<file path="src/rtl/pc_fetch.sv">
// Program counter and instruction fetch stage: requests a word at pc, holds it
// for the consumer, then advances pc sequentially or along a branch/jump.
module pc_fetch #(
    parameter logic [31:0] RESET_VECTOR = 32'h0040_0000
) (
    input  logic        clk,
    input  logic        reset,
    input  logic        stall,
    input  logic        redirect,
    input  logic [1:0]  pc_src,
    input  logic [15:0] branch_imm,
    input  logic [25:0] jump_index,
    input  logic [31:0] jr_target,
    output logic        imem_req,
    output logic [31:0] imem_addr,
    input  logic        imem_ack,
    input  logic [31:0] imem_rdata,
    output logic        instr_valid,
    output logic [31:0] instr,
    output logic [31:0] pc,
    output logic [31:0] pc_plus4,
    output logic [31:0] instr_count,
    output logic        misalign_err
);

    typedef enum logic {FETCH, VALID} state_t;

    state_t      state;
    state_t      state_next;
    logic [31:0] next_pc;
    logic        advance;
    logic        jr_misaligned;

    assign pc_plus4  = pc + 32'd4;
    assign imem_addr = pc;
    assign advance   = (state == VALID) && !stall;

    // Target selection only matters on an advance; redirect=0 always falls through.
    always_comb begin
        next_pc       = pc_plus4;
        jr_misaligned = 1'b0;
        if (redirect) begin
            case (pc_src)
                2'b01:   next_pc = pc_plus4 + {{14{branch_imm[15]}}, branch_imm, 2'b00};
                2'b10:   next_pc = {pc_plus4[31:28], jump_index, 2'b00};
                2'b11: begin
                    next_pc       = {jr_target[31:2], 2'b00};
                    jr_misaligned = (jr_target[1:0] != 2'b00);
                end
                default: next_pc = pc_plus4;
            endcase
        end
    end

    always_comb begin
        state_next  = state;
        imem_req    = 1'b0;
        instr_valid = 1'b0;
        case (state)
            FETCH: begin
                imem_req = 1'b1;
                if (imem_ack) state_next = VALID;
            end
            VALID: begin
                instr_valid = 1'b1;
                if (!stall) state_next = FETCH;
            end
            default: state_next = FETCH;
        endcase
    end

    // Reset wins over everything, including an ack arriving in the same cycle.
    always_ff @(posedge clk) begin
        if (reset) begin
            state        <= FETCH;
            pc           <= RESET_VECTOR;
            instr        <= 32'd0;
            instr_count  <= 32'd0;
            misalign_err <= 1'b0;
        end else begin
            state <= state_next;
            if (state == FETCH && imem_ack) instr <= imem_rdata;
            if (advance) begin
                pc          <= next_pc;
                instr_count <= instr_count + 32'd1;
                if (jr_misaligned) misalign_err <= 1'b1;
            end
        end
    end

endmodule

</file>
<file path="config.mk">
export PLATFORM = asap7
export DESIGN_NAME = pc_fetch
export DESIGN_NICKNAME = d
export VERILOG_FILES = /design/src/rtl/pc_fetch.sv
export SDC_FILE = /design/constraint.sdc
export NUM_CORES = 1
export LEC_CHECK = 0
export BUFFER_PORTS_ARGS = -buffer_cell BUFx2_ASAP7_75t_R
export CELL_PAD_IN_SITES_DETAIL_PLACEMENT = 0
export CELL_PAD_IN_SITES_GLOBAL_PLACEMENT = 1
export CORE_MARGIN = 1
export CORE_UTILIZATION = 38
export CORNER = WC
export CTS_BUF_LIST = BUFx8_ASAP7_75t_R
export CTS_CLUSTER_DIAMETER = 8
export CTS_CLUSTER_SIZE = 14
export DETAILED_ROUTE_END_ITERATION = 8
export GPL_ROUTABILITY_DRIVEN = 0
export HOLD_SLACK_MARGIN = 2.0
export PLACE_DENSITY_LB_ADDON = 0.05
export SYNTH_ARGS = -nofsm -noshare
export SYNTH_HDL_FRONTEND = slang
export SYNTH_SLANG_ARGS = --single-unit
</file>
<file path="constraint.sdc">
# times in ps, capacitances in fF
create_clock -name clk -period 840 [get_ports clk]
set_input_delay 168 -clock clk [delete_from_list [all_inputs] [get_ports clk]]
set_output_delay 168 -clock clk [all_outputs]
set_load 5 [all_outputs]
</file>
==> results.sh, run 1 <==
export IMPL_die_x_um=20.5
export IMPL_powerDensity_mw_per_mm2=2020
export IMPL_maxCapViolCount=0
export IMPL_timing_critical_path_fanout_max=9
export IMPL_dieArea_um2=419
export IMPL_vias_per_cell=7.59
export IMPL_max_slew_margin=0.392
export IMPL_irDropWorstVdd_mv=0.864
export IMPL_placed_area_um2=145
export IMPL_dp_cells=1427
export IMPL_setup_tns_ps=0
export IMPL_path_clk_slew_ps=31
export IMPL_finalCritPeriodShare=0.968
export IMPL_grt_pass1_wl_um=5500
export IMPL_htreeDepth=3
export IMPL_synth_ff_type="DFFHQNx1"
export IMPL_rsz0062_at_grt="no"
export IMPL_final_cell_mix="BUFx2, INVx1, DFFHQNx1"
export IMPL_clockBufferDepth=2
export IMPL_max_freq_ghz=1.23
export IMPL_fin_cells=1443
export IMPL_hold_viol=0
export IMPL_cp_start_kind="flip-flop"
export IMPL_ys_top_cells_by_area="DFFHQNx1, XNOR2x2, BUFx2, OA211x2, AO21x1"
export IMPL_cts_tree="built"
export IMPL_leakagePower_uw=1.91
export IMPL_postSynthCellCount=1135
export IMPL_fp_row_count=68
export IMPL_clock_sinks=96
export IMPL_slew_violations=0
export IMPL_ant_nets=0
export IMPL_crit_top_cell="BUFx2"
export IMPL_fin_crit_ps=813
export IMPL_drt_initial_drc_count=214
export IMPL_ys_ff_latch=96
export IMPL_portBuffers=269
export IMPL_crit_slowest_cell="DFFHQNx1"
export IMPL_syn_area_per_cell_um2=0.114
export IMPL_path_cells="OR4x1 > OR3x2 > BUFx2 > OR5x1 > NOR2x1 > XNOR2x2 > BUFx2"
export IMPL_cts_buffers=9
export IMPL_design_area_um2=148
export IMPL_die_h_um=20.5
export IMPL_wirelength_um=3820
export IMPL_vias=11000
export IMPL_start_util=0.384
export IMPL_num_antenna_cells=0
export IMPL_grt_max_degree=65
export IMPL_yosysTopAreaCell="DFFHQNx1"
export IMPL_synth_top_area_share=0.216
export IMPL_min_path_type="flip-flop to flip-flop"
export IMPL_path_class="flip-flop to output pin"
export IMPL_finalSetupViolations=0
export IMPL_skew_ps=7.95
export IMPL_drc=0
export IMPL_avgRoutedWirePerCell_um=2.65
export IMPL_nets=1416
export IMPL_core_area_um2=338
export IMPL_clk_latency_ps=85
export IMPL_ys_types=42
export IMPL_grt_usage=0.106
export IMPL_drive_gt1_frac=0.468
export IMPL_slowest_delay_ps=99
export IMPL_overflow=0
export IMPL_dr_pass1_iters=4
export IMPL_synth_warning_count=1
export IMPL_final_common_cell="BUFx2"
export IMPL_critPathRequiredTime_ps=672
export IMPL_crit_path_end_kind="output pin"
export IMPL_postSynth_asyncResetShare=0
export IMPL_dp_slack_ps=39.8
export IMPL_synth_area_um2=130
export IMPL_ioPinCount=276
export IMPL_hpwl_um=2910
export IMPL_cp_arrival_ps=645
export IMPL_grt_pass1_vias=9769
export IMPL_root_buffer="BUFx8"
export IMPL_areaGrowthSynthToFinish_pct=13.8
export IMPL_setup_slack_ps=26.7
export IMPL_status="completed"
export IMPL_worst_pin_slew_ps=195
export IMPL_total_power_uw=298
export IMPL_synth_seq_area_share=0.216
cells in the mapped netlist (all sizes together) (6+ instances only):
library cell	count
BUF	152
INV	128
DFFHQN	96
AO21	77
NAND2	77
XNOR2	76
OR3	60
OA211	58
OA21	51
AND2	46
AND3	42
OR4	31
OR2	30
OAI21	25
NOR2	23
AO221	19
AO32	16
AND4	15
AOI21	13
AO22	12
AOI211	11
XOR2	11
NOR3	10
OR5	10
OAI22	7
NAND3	6
repair_timing:
action                                  in CTS  in global routing
hold buffers                                 0                  0
setup buffers                                0                  0
gates resized for setup                      0                  1
endpoints found under the setup margin       0                  2
through the flow:
step,hold slack (ps),util
floorplan,78.6,-
global placement,85.1,0.429
detailed placement,87.7,0.429
CTS,87.9,0.437
global route,92.0,0.437
finish,88.4,0.437
area by class of cell:
| type | count | area [µm²] |
|---|---|---|
| repair buffers | 303 | 22.2 |
| inverters | 128 | 5.66 |
| flip-flops and latches | 96 | 28.0 |
| clock inverters | 7 | 1.15 |
| fillers | 1900 | 190 |
| multi-input cells | 758 | 84.9 |
| clock buffers | 9 | 1.57 |
| well taps | 136 | 3.97 |
| tie cells | 6 | 0.262 |
kinds of logic after synthesis:
logic type | count (synthesis) | synth area share
compound gates | 312 | 0.285
other cells | 1 | 0.000337
xor+xnor | 87 | 0.108
simple gates | 355 | 0.257
fa+ha+maj | 4 | 0.00461
flops | 96 | 0.216
buf+inv | 280 | 0.129
power by group:
| part | internal (µW) | total (µW) | switching [µW] |
|---|---|---|---|
| Combinational | 45.7 | 103 | 55.6 |
| Sequential | 112 | 116 | 3.62 |
| Clock | 33.3 | 78.6 | 45.3 |
| Total | 191 | 298 | 105 |
worst max-delay path, delay by kind of cell (launching register included):
kind | cells | cell delay [ps]
xor+xnor | 1 | 65
flops | 1 | 99
buf+inv | 2 | 99
simple gates | 4 | 295
flip-flops by register name (all words and copies together) (netlist names):
signal        count
instr            32
instr_count      32
imem_addr        30
misalign_err      1
state             1
path summary, 6_finish.rpt:
| kind | from | endpoint | slack [ps] | depth (start not counted) |
|---|---|---|---|---|
| worst max-delay path | imem_addr[5]$_SDFFE_PP0P_ | pc_plus4[31] | 27 | 7 |
| worst min-delay path | imem_addr[30]$_SDFFE_PP0P_ | imem_addr[30]$_SDFFE_PP0P_ | 88 | 1 |
| worst max register to register | imem_addr[5]$_SDFFE_PP0P_ | imem_addr[26]$_SDFFE_PP0P_ | 70 | 11 |
| worst min register to register | imem_addr[30]$_SDFFE_PP0P_ | imem_addr[30]$_SDFFE_PP0P_ | 88 | 1 |
routing by layer:
metal	global-route usage	wire length, µm
M7	0	0
M6	0	0
M5	0.0368	226
M4	0.0293	318
M3	0.197	1670
M2	0.259	1600
Note: power is estimated with default switching activity, not from simulation.
==> run 2, diff against run 1 <==
ABC_AREA = 1   (was unset)
CAP_MARGIN = 20   (was unset)
CORE_UTILIZATION = 37   (was 38)
==> run 2 against run 1 <==
Setup slack better by 24 ps. Largest cell class unchanged. Design area is 1.3% higher. Maximum frequency grew 3.0%. Routed wire length shrank 3.8%. Die area rose by 2.9%. First-iteration DRC count down 14%. Total power shrank 3.1%. Largest power group unchanged. Register-to-register slack hardly changed. Worst hold slack got worse by 11 ps. Final cell count rose by 7.1%. Clock-buffer cell count did not move. Critical path depth up 1.
==> results.sh, run 2 <==
export IMPL_clockBufferDepth=2
export IMPL_reg2reg_slack_ps=70
export IMPL_final_cell_mix="BUFx2, INVx1, NAND2x1"
export IMPL_syn_area_per_cell_um2=0.107
export IMPL_cts_tree="built"
export IMPL_slew_violations=0
export IMPL_drive_gt1_frac=0.347
export IMPL_ys_types=40
export IMPL_hpwl_um=3040
export IMPL_worstHoldEndpoint="instr_count[15]$_SDFFE_PP0P_"
export IMPL_cts_setup_buffers=0
export IMPL_hold_buffers=0
export IMPL_fin_crit_ps=789
export IMPL_max_freq_ghz=1.27
export IMPL_reg2regPathDepth=15
export IMPL_vias_per_cell=6.86
export IMPL_wirelength_um=3680
export IMPL_die_x_um=20.8
export IMPL_vias=10600
export IMPL_die_h_um=20.8
export IMPL_ant_nets=0
export IMPL_synth_warning_count=1
export IMPL_num_antenna_cells=0
export IMPL_r2r_end="imem_addr[30]$_SDFFE_PP0P_"
export IMPL_postSynth_asyncResetShare=0
export IMPL_cts_buffers=9
export IMPL_setup_tns_ps=0
export IMPL_avgRoutedWirePerCell_um=2.38
export IMPL_crit_buf_inv=1
export IMPL_min_path_cells=1
export IMPL_synth_area_um2=130
export IMPL_grt_max_degree=65
export IMPL_crit_family="simple AND/OR/NAND/NOR gates"
export IMPL_ys_top_cells_by_area="DFFHQNx1, NAND2x1, OAI21x1, NOR2x1, INVx1"
export IMPL_synth_most_common_cell="INVx1"
export IMPL_grt_pass1_vias=9912
export IMPL_drc=0
export IMPL_areaGrowthSynthToFinish_pct=14.7
export IMPL_rsz0062_at_grt="no"
export IMPL_synth_top_area_share=0.215
export IMPL_final_common_cell="BUFx2"
export IMPL_synth_seq_area_share=0.215
export IMPL_min_path_type="flip-flop to flip-flop"
export IMPL_max_slew_margin=0.319
export IMPL_critPathRequiredTime_ps=672
export IMPL_wl_m2_um=1520
export IMPL_skew_ps=5.97
export IMPL_fin_cells=1545
export IMPL_nets=1516
export IMPL_grt_usage=0.101
export IMPL_cp_start_kind="flip-flop"
export IMPL_ioPinCount=276
export IMPL_crit_path_end_kind="output pin"
export IMPL_irDropWorstVdd_mv=1.11
export IMPL_cp_arrival_ps=621
export IMPL_path_class="flip-flop to output pin"
export IMPL_route_m4_wl_um=261
export IMPL_leakagePower_uw=1.88
export IMPL_finalSetupViolations=0
export IMPL_timing_critical_path_fanout_max=9
export IMPL_htreeDepth=3
export IMPL_powerDensity_mw_per_mm2=1930
export IMPL_worst_pin_slew_ps=218
export IMPL_wl_m3_um=1750
export IMPL_portBuffers=269
export IMPL_status="completed"
export IMPL_path_cells="NOR2x2 > NAND2x2 > NOR2x1 > NAND2x2 > NOR2x2 > NAND2x1 > AND2x2 > BUFx2"
export IMPL_clk_latency_ps=81
export IMPL_finalCritPeriodShare=0.940
export IMPL_start_util=0.374
export IMPL_slowest_delay_ps=104
export IMPL_synth_ff_type="DFFHQNx1"
export IMPL_grt_pass1_wl_um=5430
export IMPL_overflow=0
export IMPL_ys_ff_latch=96
export IMPL_reg2reg_from="imem_addr[3]$_SDFFE_PP0P_"
export IMPL_postSynthCellCount=1215
export IMPL_fp_row_count=69
export IMPL_clock_sinks=96
export IMPL_path_clk_slew_ps=31
export IMPL_dieArea_um2=432
export IMPL_cts_resized=0
export IMPL_core_area_um2=349
export IMPL_synth_common_cells="INVx1, NAND2x1, BUFx2, NOR2x1, DFFHQNx1"
export IMPL_hold_viol=0
export IMPL_dp_cells=1529
export IMPL_drt_initial_drc_count=185
export IMPL_crit_slowest_cell="DFFHQNx1"
export IMPL_dr_pass1_iters=4
export IMPL_yosysTopAreaCell="DFFHQNx1"
export IMPL_maxCapViolCount=0
export IMPL_hp_start="instr_count[15]$_SDFFE_PP0P_"
export IMPL_root_buffer="BUFx8"
run 2: cell families after synthesis:
kind of cell               after synthesis  share of synthesized area
AOI/OAI and AO/OA                      329                      0.289
other                                    1                   0.000335
and+or+nand+nor                        427                      0.313
buffers and inverters                  324                      0.136
adders and majority gates                4                    0.00458
xor gates and xnor gates                34                     0.0419
DFF                                     96                      0.215
run 2: cell type report:
cell class              count  area [µm²]
well taps                 138        4.02
multi-input cells         794        84.6
inverters                 210        9.24
flip-flops and latches     96        28.0
clock inverters             7        1.06
tie cells                   6       0.262
repair buffers            285        20.8
clock buffers               9        1.57
fillers                  2003         199
run 2: worst max path at each step:
| stage | slack (ps) | depth (start not counted) | to | from |
|---|---|---|---|---|
| 5_1_grt | 22 | 8 | pc_plus4[27] | imem_addr[3]$_SDFFE_PP0P_ |
| 4_1_cts | 46 | 8 | pc_plus4[27] | imem_addr[3]$_SDFFE_PP0P_ |
| 3_5_place_dp | 71 | 15 | imem_addr[30]$_SDFFE_PP0P_ | imem_addr[3]$_SDFFE_PP0P_ |
| 6_report | 51 | 8 | pc_plus4[27] | imem_addr[3]$_SDFFE_PP0P_ |
| 2_1_floorplan | 88 | 16 | imem_addr[31]$_SDFFE_PP0P_ | imem_addr[2]$_SDFFE_PP0P_ |
| 3_3_place_gp | 79 | 15 | imem_addr[30]$_SDFFE_PP0P_ | imem_addr[3]$_SDFFE_PP0P_ |
run 2: power by group:
group	leakage, µW	internal (µW)	switching (µW)
Combinational	1.59	36.8	57.6
Sequential	0.254	112	4.20
Clock	0.0409	32.6	43.2
Total	1.88	182	105
run 2: metrics by stage:
stage	setup WS [ps]	util	hold WS (ps)	power, µW	area (µm²)
2_1_floorplan	88.4	-	75.6	197	131
3_3_place_gp	79.1	0.421	77.6	217	147
3_5_place_dp	71.4	0.421	78.1	217	147
4_1_cts	45.7	0.429	78.6	291	150
5_1_grt	22.2	0.429	81.6	299	150
6_report	50.7	0.429	77.4	288	150
run 2: metal layers:
metal | GRT usage | up-vias | part of all wire
M1 | - | 4218 | -
M2 | 0.232 | 5703 | 0.41
M3 | 0.203 | 522 | 0.48
M4 | 0.0280 | 150 | 0.071
M5 | 0.0260 | 2 | 0.039
M6 | 0 | 2 | 0
M7 | 0 | - | 0
==> run 3, diff against run 2 <==
PLACE_DENSITY_LB_ADDON = 0.1   (was 0.05)
==> run 3 against run 2 <==
Critical endpoint is now pc_plus4[29]. Combinational power hardly changed. Total power is 0.53% lower. Flip-flop and latch count stayed put. Via count is 0.64% higher. Critical path type unchanged. Largest cell class unchanged. Clock power is 2% lower. Global-route usage is 0.16 points higher. Die area stayed put.
==> results.sh, run 3 (same netlist as run 2, synthesis figures left out) <==
export IMPL_r2r_end="imem_addr[31]$_SDFFE_PP0P_"
export IMPL_path_class="flip-flop to output pin"
export IMPL_drc=0
export IMPL_grt_pass1_wl_um=5500
export IMPL_clk_latency_ps=84
export IMPL_die_h_um=20.8
export IMPL_drt_initial_drc_count=163
export IMPL_core_area_um2=349
export IMPL_grt_usage=0.102
export IMPL_num_antenna_cells=0
export IMPL_areaGrowthSynthToFinish_pct=14.4
export IMPL_irDropWorstVdd_mv=0.787
export IMPL_slew_violations=0
export IMPL_finalSetupViolations=0
export IMPL_max_freq_ghz=1.28
export IMPL_root_buffer="BUFx8"
export IMPL_vias_per_cell=6.91
export IMPL_worstHoldEndpoint="instr_count[15]$_SDFFE_PP0P_"
export IMPL_nets=1515
export IMPL_grt_pass1_vias=10000
export IMPL_htreeDepth=3
export IMPL_fp_row_count=69
export IMPL_portBuffers=269
export IMPL_cts_buffers=9
export IMPL_die_x_um=20.8
export IMPL_fillers=2023
export IMPL_avgRoutedWirePerCell_um=2.40
export IMPL_reg2reg_slack_ps=79
export IMPL_hold_buffers=0
export IMPL_placed_area_um2=147
export IMPL_min_path_type="flip-flop to flip-flop"
export IMPL_hpwl_um=3030
export IMPL_powerDensity_mw_per_mm2=1920
export IMPL_clock_sinks=96
export IMPL_leakagePower_uw=1.88
export IMPL_skew_ps=6.03
export IMPL_cts_resized=0
export IMPL_final_cell_mix="BUFx2, INVx1, NAND2x1"
export IMPL_cts_tree="built"
export IMPL_worst_pin_slew_ps=255
export IMPL_dr_pass1_iters=3
export IMPL_ant_nets=0
export IMPL_clockBufferDepth=2
export IMPL_dieArea_um2=432
export IMPL_total_power_uw=287
export IMPL_final_common_cell="BUFx2"
export IMPL_critPathRequiredTime_ps=672
export IMPL_reg2regPathDepth=17
export IMPL_final_core_util=0.428
export IMPL_finalCritPeriodShare=0.928
export IMPL_timing_critical_path_fanout_max=9
export IMPL_cp_start_kind="flip-flop"
export IMPL_hold_viol=0
export IMPL_hp_start="instr_count[15]$_SDFFE_PP0P_"
export IMPL_start_util=0.374
export IMPL_ioPinCount=276
export IMPL_rsz0062_at_grt="no"
export IMPL_vias=10700
export IMPL_path_clk_slew_ps=30
export IMPL_grt_max_degree=65
export IMPL_wirelength_um=3700
export IMPL_cts_setup_buffers=0
export IMPL_setup_tns_ps=0
export IMPL_cp_arrival_ps=612
export IMPL_drive_gt1_frac=0.346
export IMPL_crit_path_end_kind="output pin"
export IMPL_holdWs_ps=77.9
export IMPL_min_path_cells=1
export IMPL_overflow=0
export IMPL_reg2reg_from="imem_addr[3]$_SDFFE_PP0P_"
export IMPL_fin_crit_ps=780
export IMPL_maxCapViolCount=0
export IMPL_max_slew_margin=0.204
export IMPL_status="completed"
export IMPL_design_area_um2=149
-- run 3: changes by cell type in the layout (fill, tap and decap cells not counted) --
cell          delta
CKINVDCx8        -1
BUFx6f           +1
BUFx5            -1
INVx5            +1
BUFx3            -1
INVx4            -2
CKINVDCx5p33     +1
CKINVDCx6p67     -1
INVx6            +1
-- run 3: area by class of cell --
cell class | instances | area [µm²] | share of cell area
multi-input combinational | 794 | 84.6 | 0.567
inverter | 210 | 9.24 | 0.0619
clock inverter | 6 | 0.758 | 0.00508
tie | 6 | 0.262 | 0.00176
timing repair buffer | 284 | 20.8 | 0.139
sequential | 96 | 28.0 | 0.188
clock buffer | 9 | 1.57 | 0.0105
tap | 138 | 4.02 | 0.0270
-- run 3: through the flow --
step,instances,setup WS [ps]
final,1543,60.3
after global routing,1543,30.0
after CTS,1543,56.0
after detailed placement,1528,82.8
after global placement,1528,95.8
after floorplan,1220,88.4
-- run 3: worst max-delay path by stage --
stage,cells after the start,endpoint,slack (ps),from
final,8,pc_plus4[29],60,imem_addr[3]$_SDFFE_PP0P_
after global routing,9,pc_plus4[24],30,imem_addr[3]$_SDFFE_PP0P_
after CTS,8,pc_plus4[29],56,imem_addr[3]$_SDFFE_PP0P_
after detailed placement,15,imem_addr[30]$_SDFFE_PP0P_,83,imem_addr[3]$_SDFFE_PP0P_
after global placement,17,imem_addr[31]$_SDFFE_PP0P_,96,imem_addr[3]$_SDFFE_PP0P_
after floorplan,16,imem_addr[31]$_SDFFE_PP0P_,88,imem_addr[2]$_SDFFE_PP0P_
-- run 3: power by group --
group	switching, µW	leakage [µW]	internal, µW
registers	4.30	0.254	112
logic	57.7	1.59	36.7
clock network	42.3	0.0387	31.8
total	104	1.88	181
-- run 3: metal layers --
metal,global-route usage,up-vias,wire (µm)
M1,-,4214,-
M2,0.236,5756,1530
M3,0.204,548,1740
M4,0.0341,147,303
M5,0.0222,0,127
M6,0,0,0
M7,0,-,0
-- run 3: critical path: stages (launching register included) --
cell and delay (ps):
DFFHQNx1 103, NOR2x2 49, NAND2x2 69, NOR2x1 61
NAND2x2 58, NOR2x2 48, NAND2x1 40, AND2x2 46
BUFx2 47
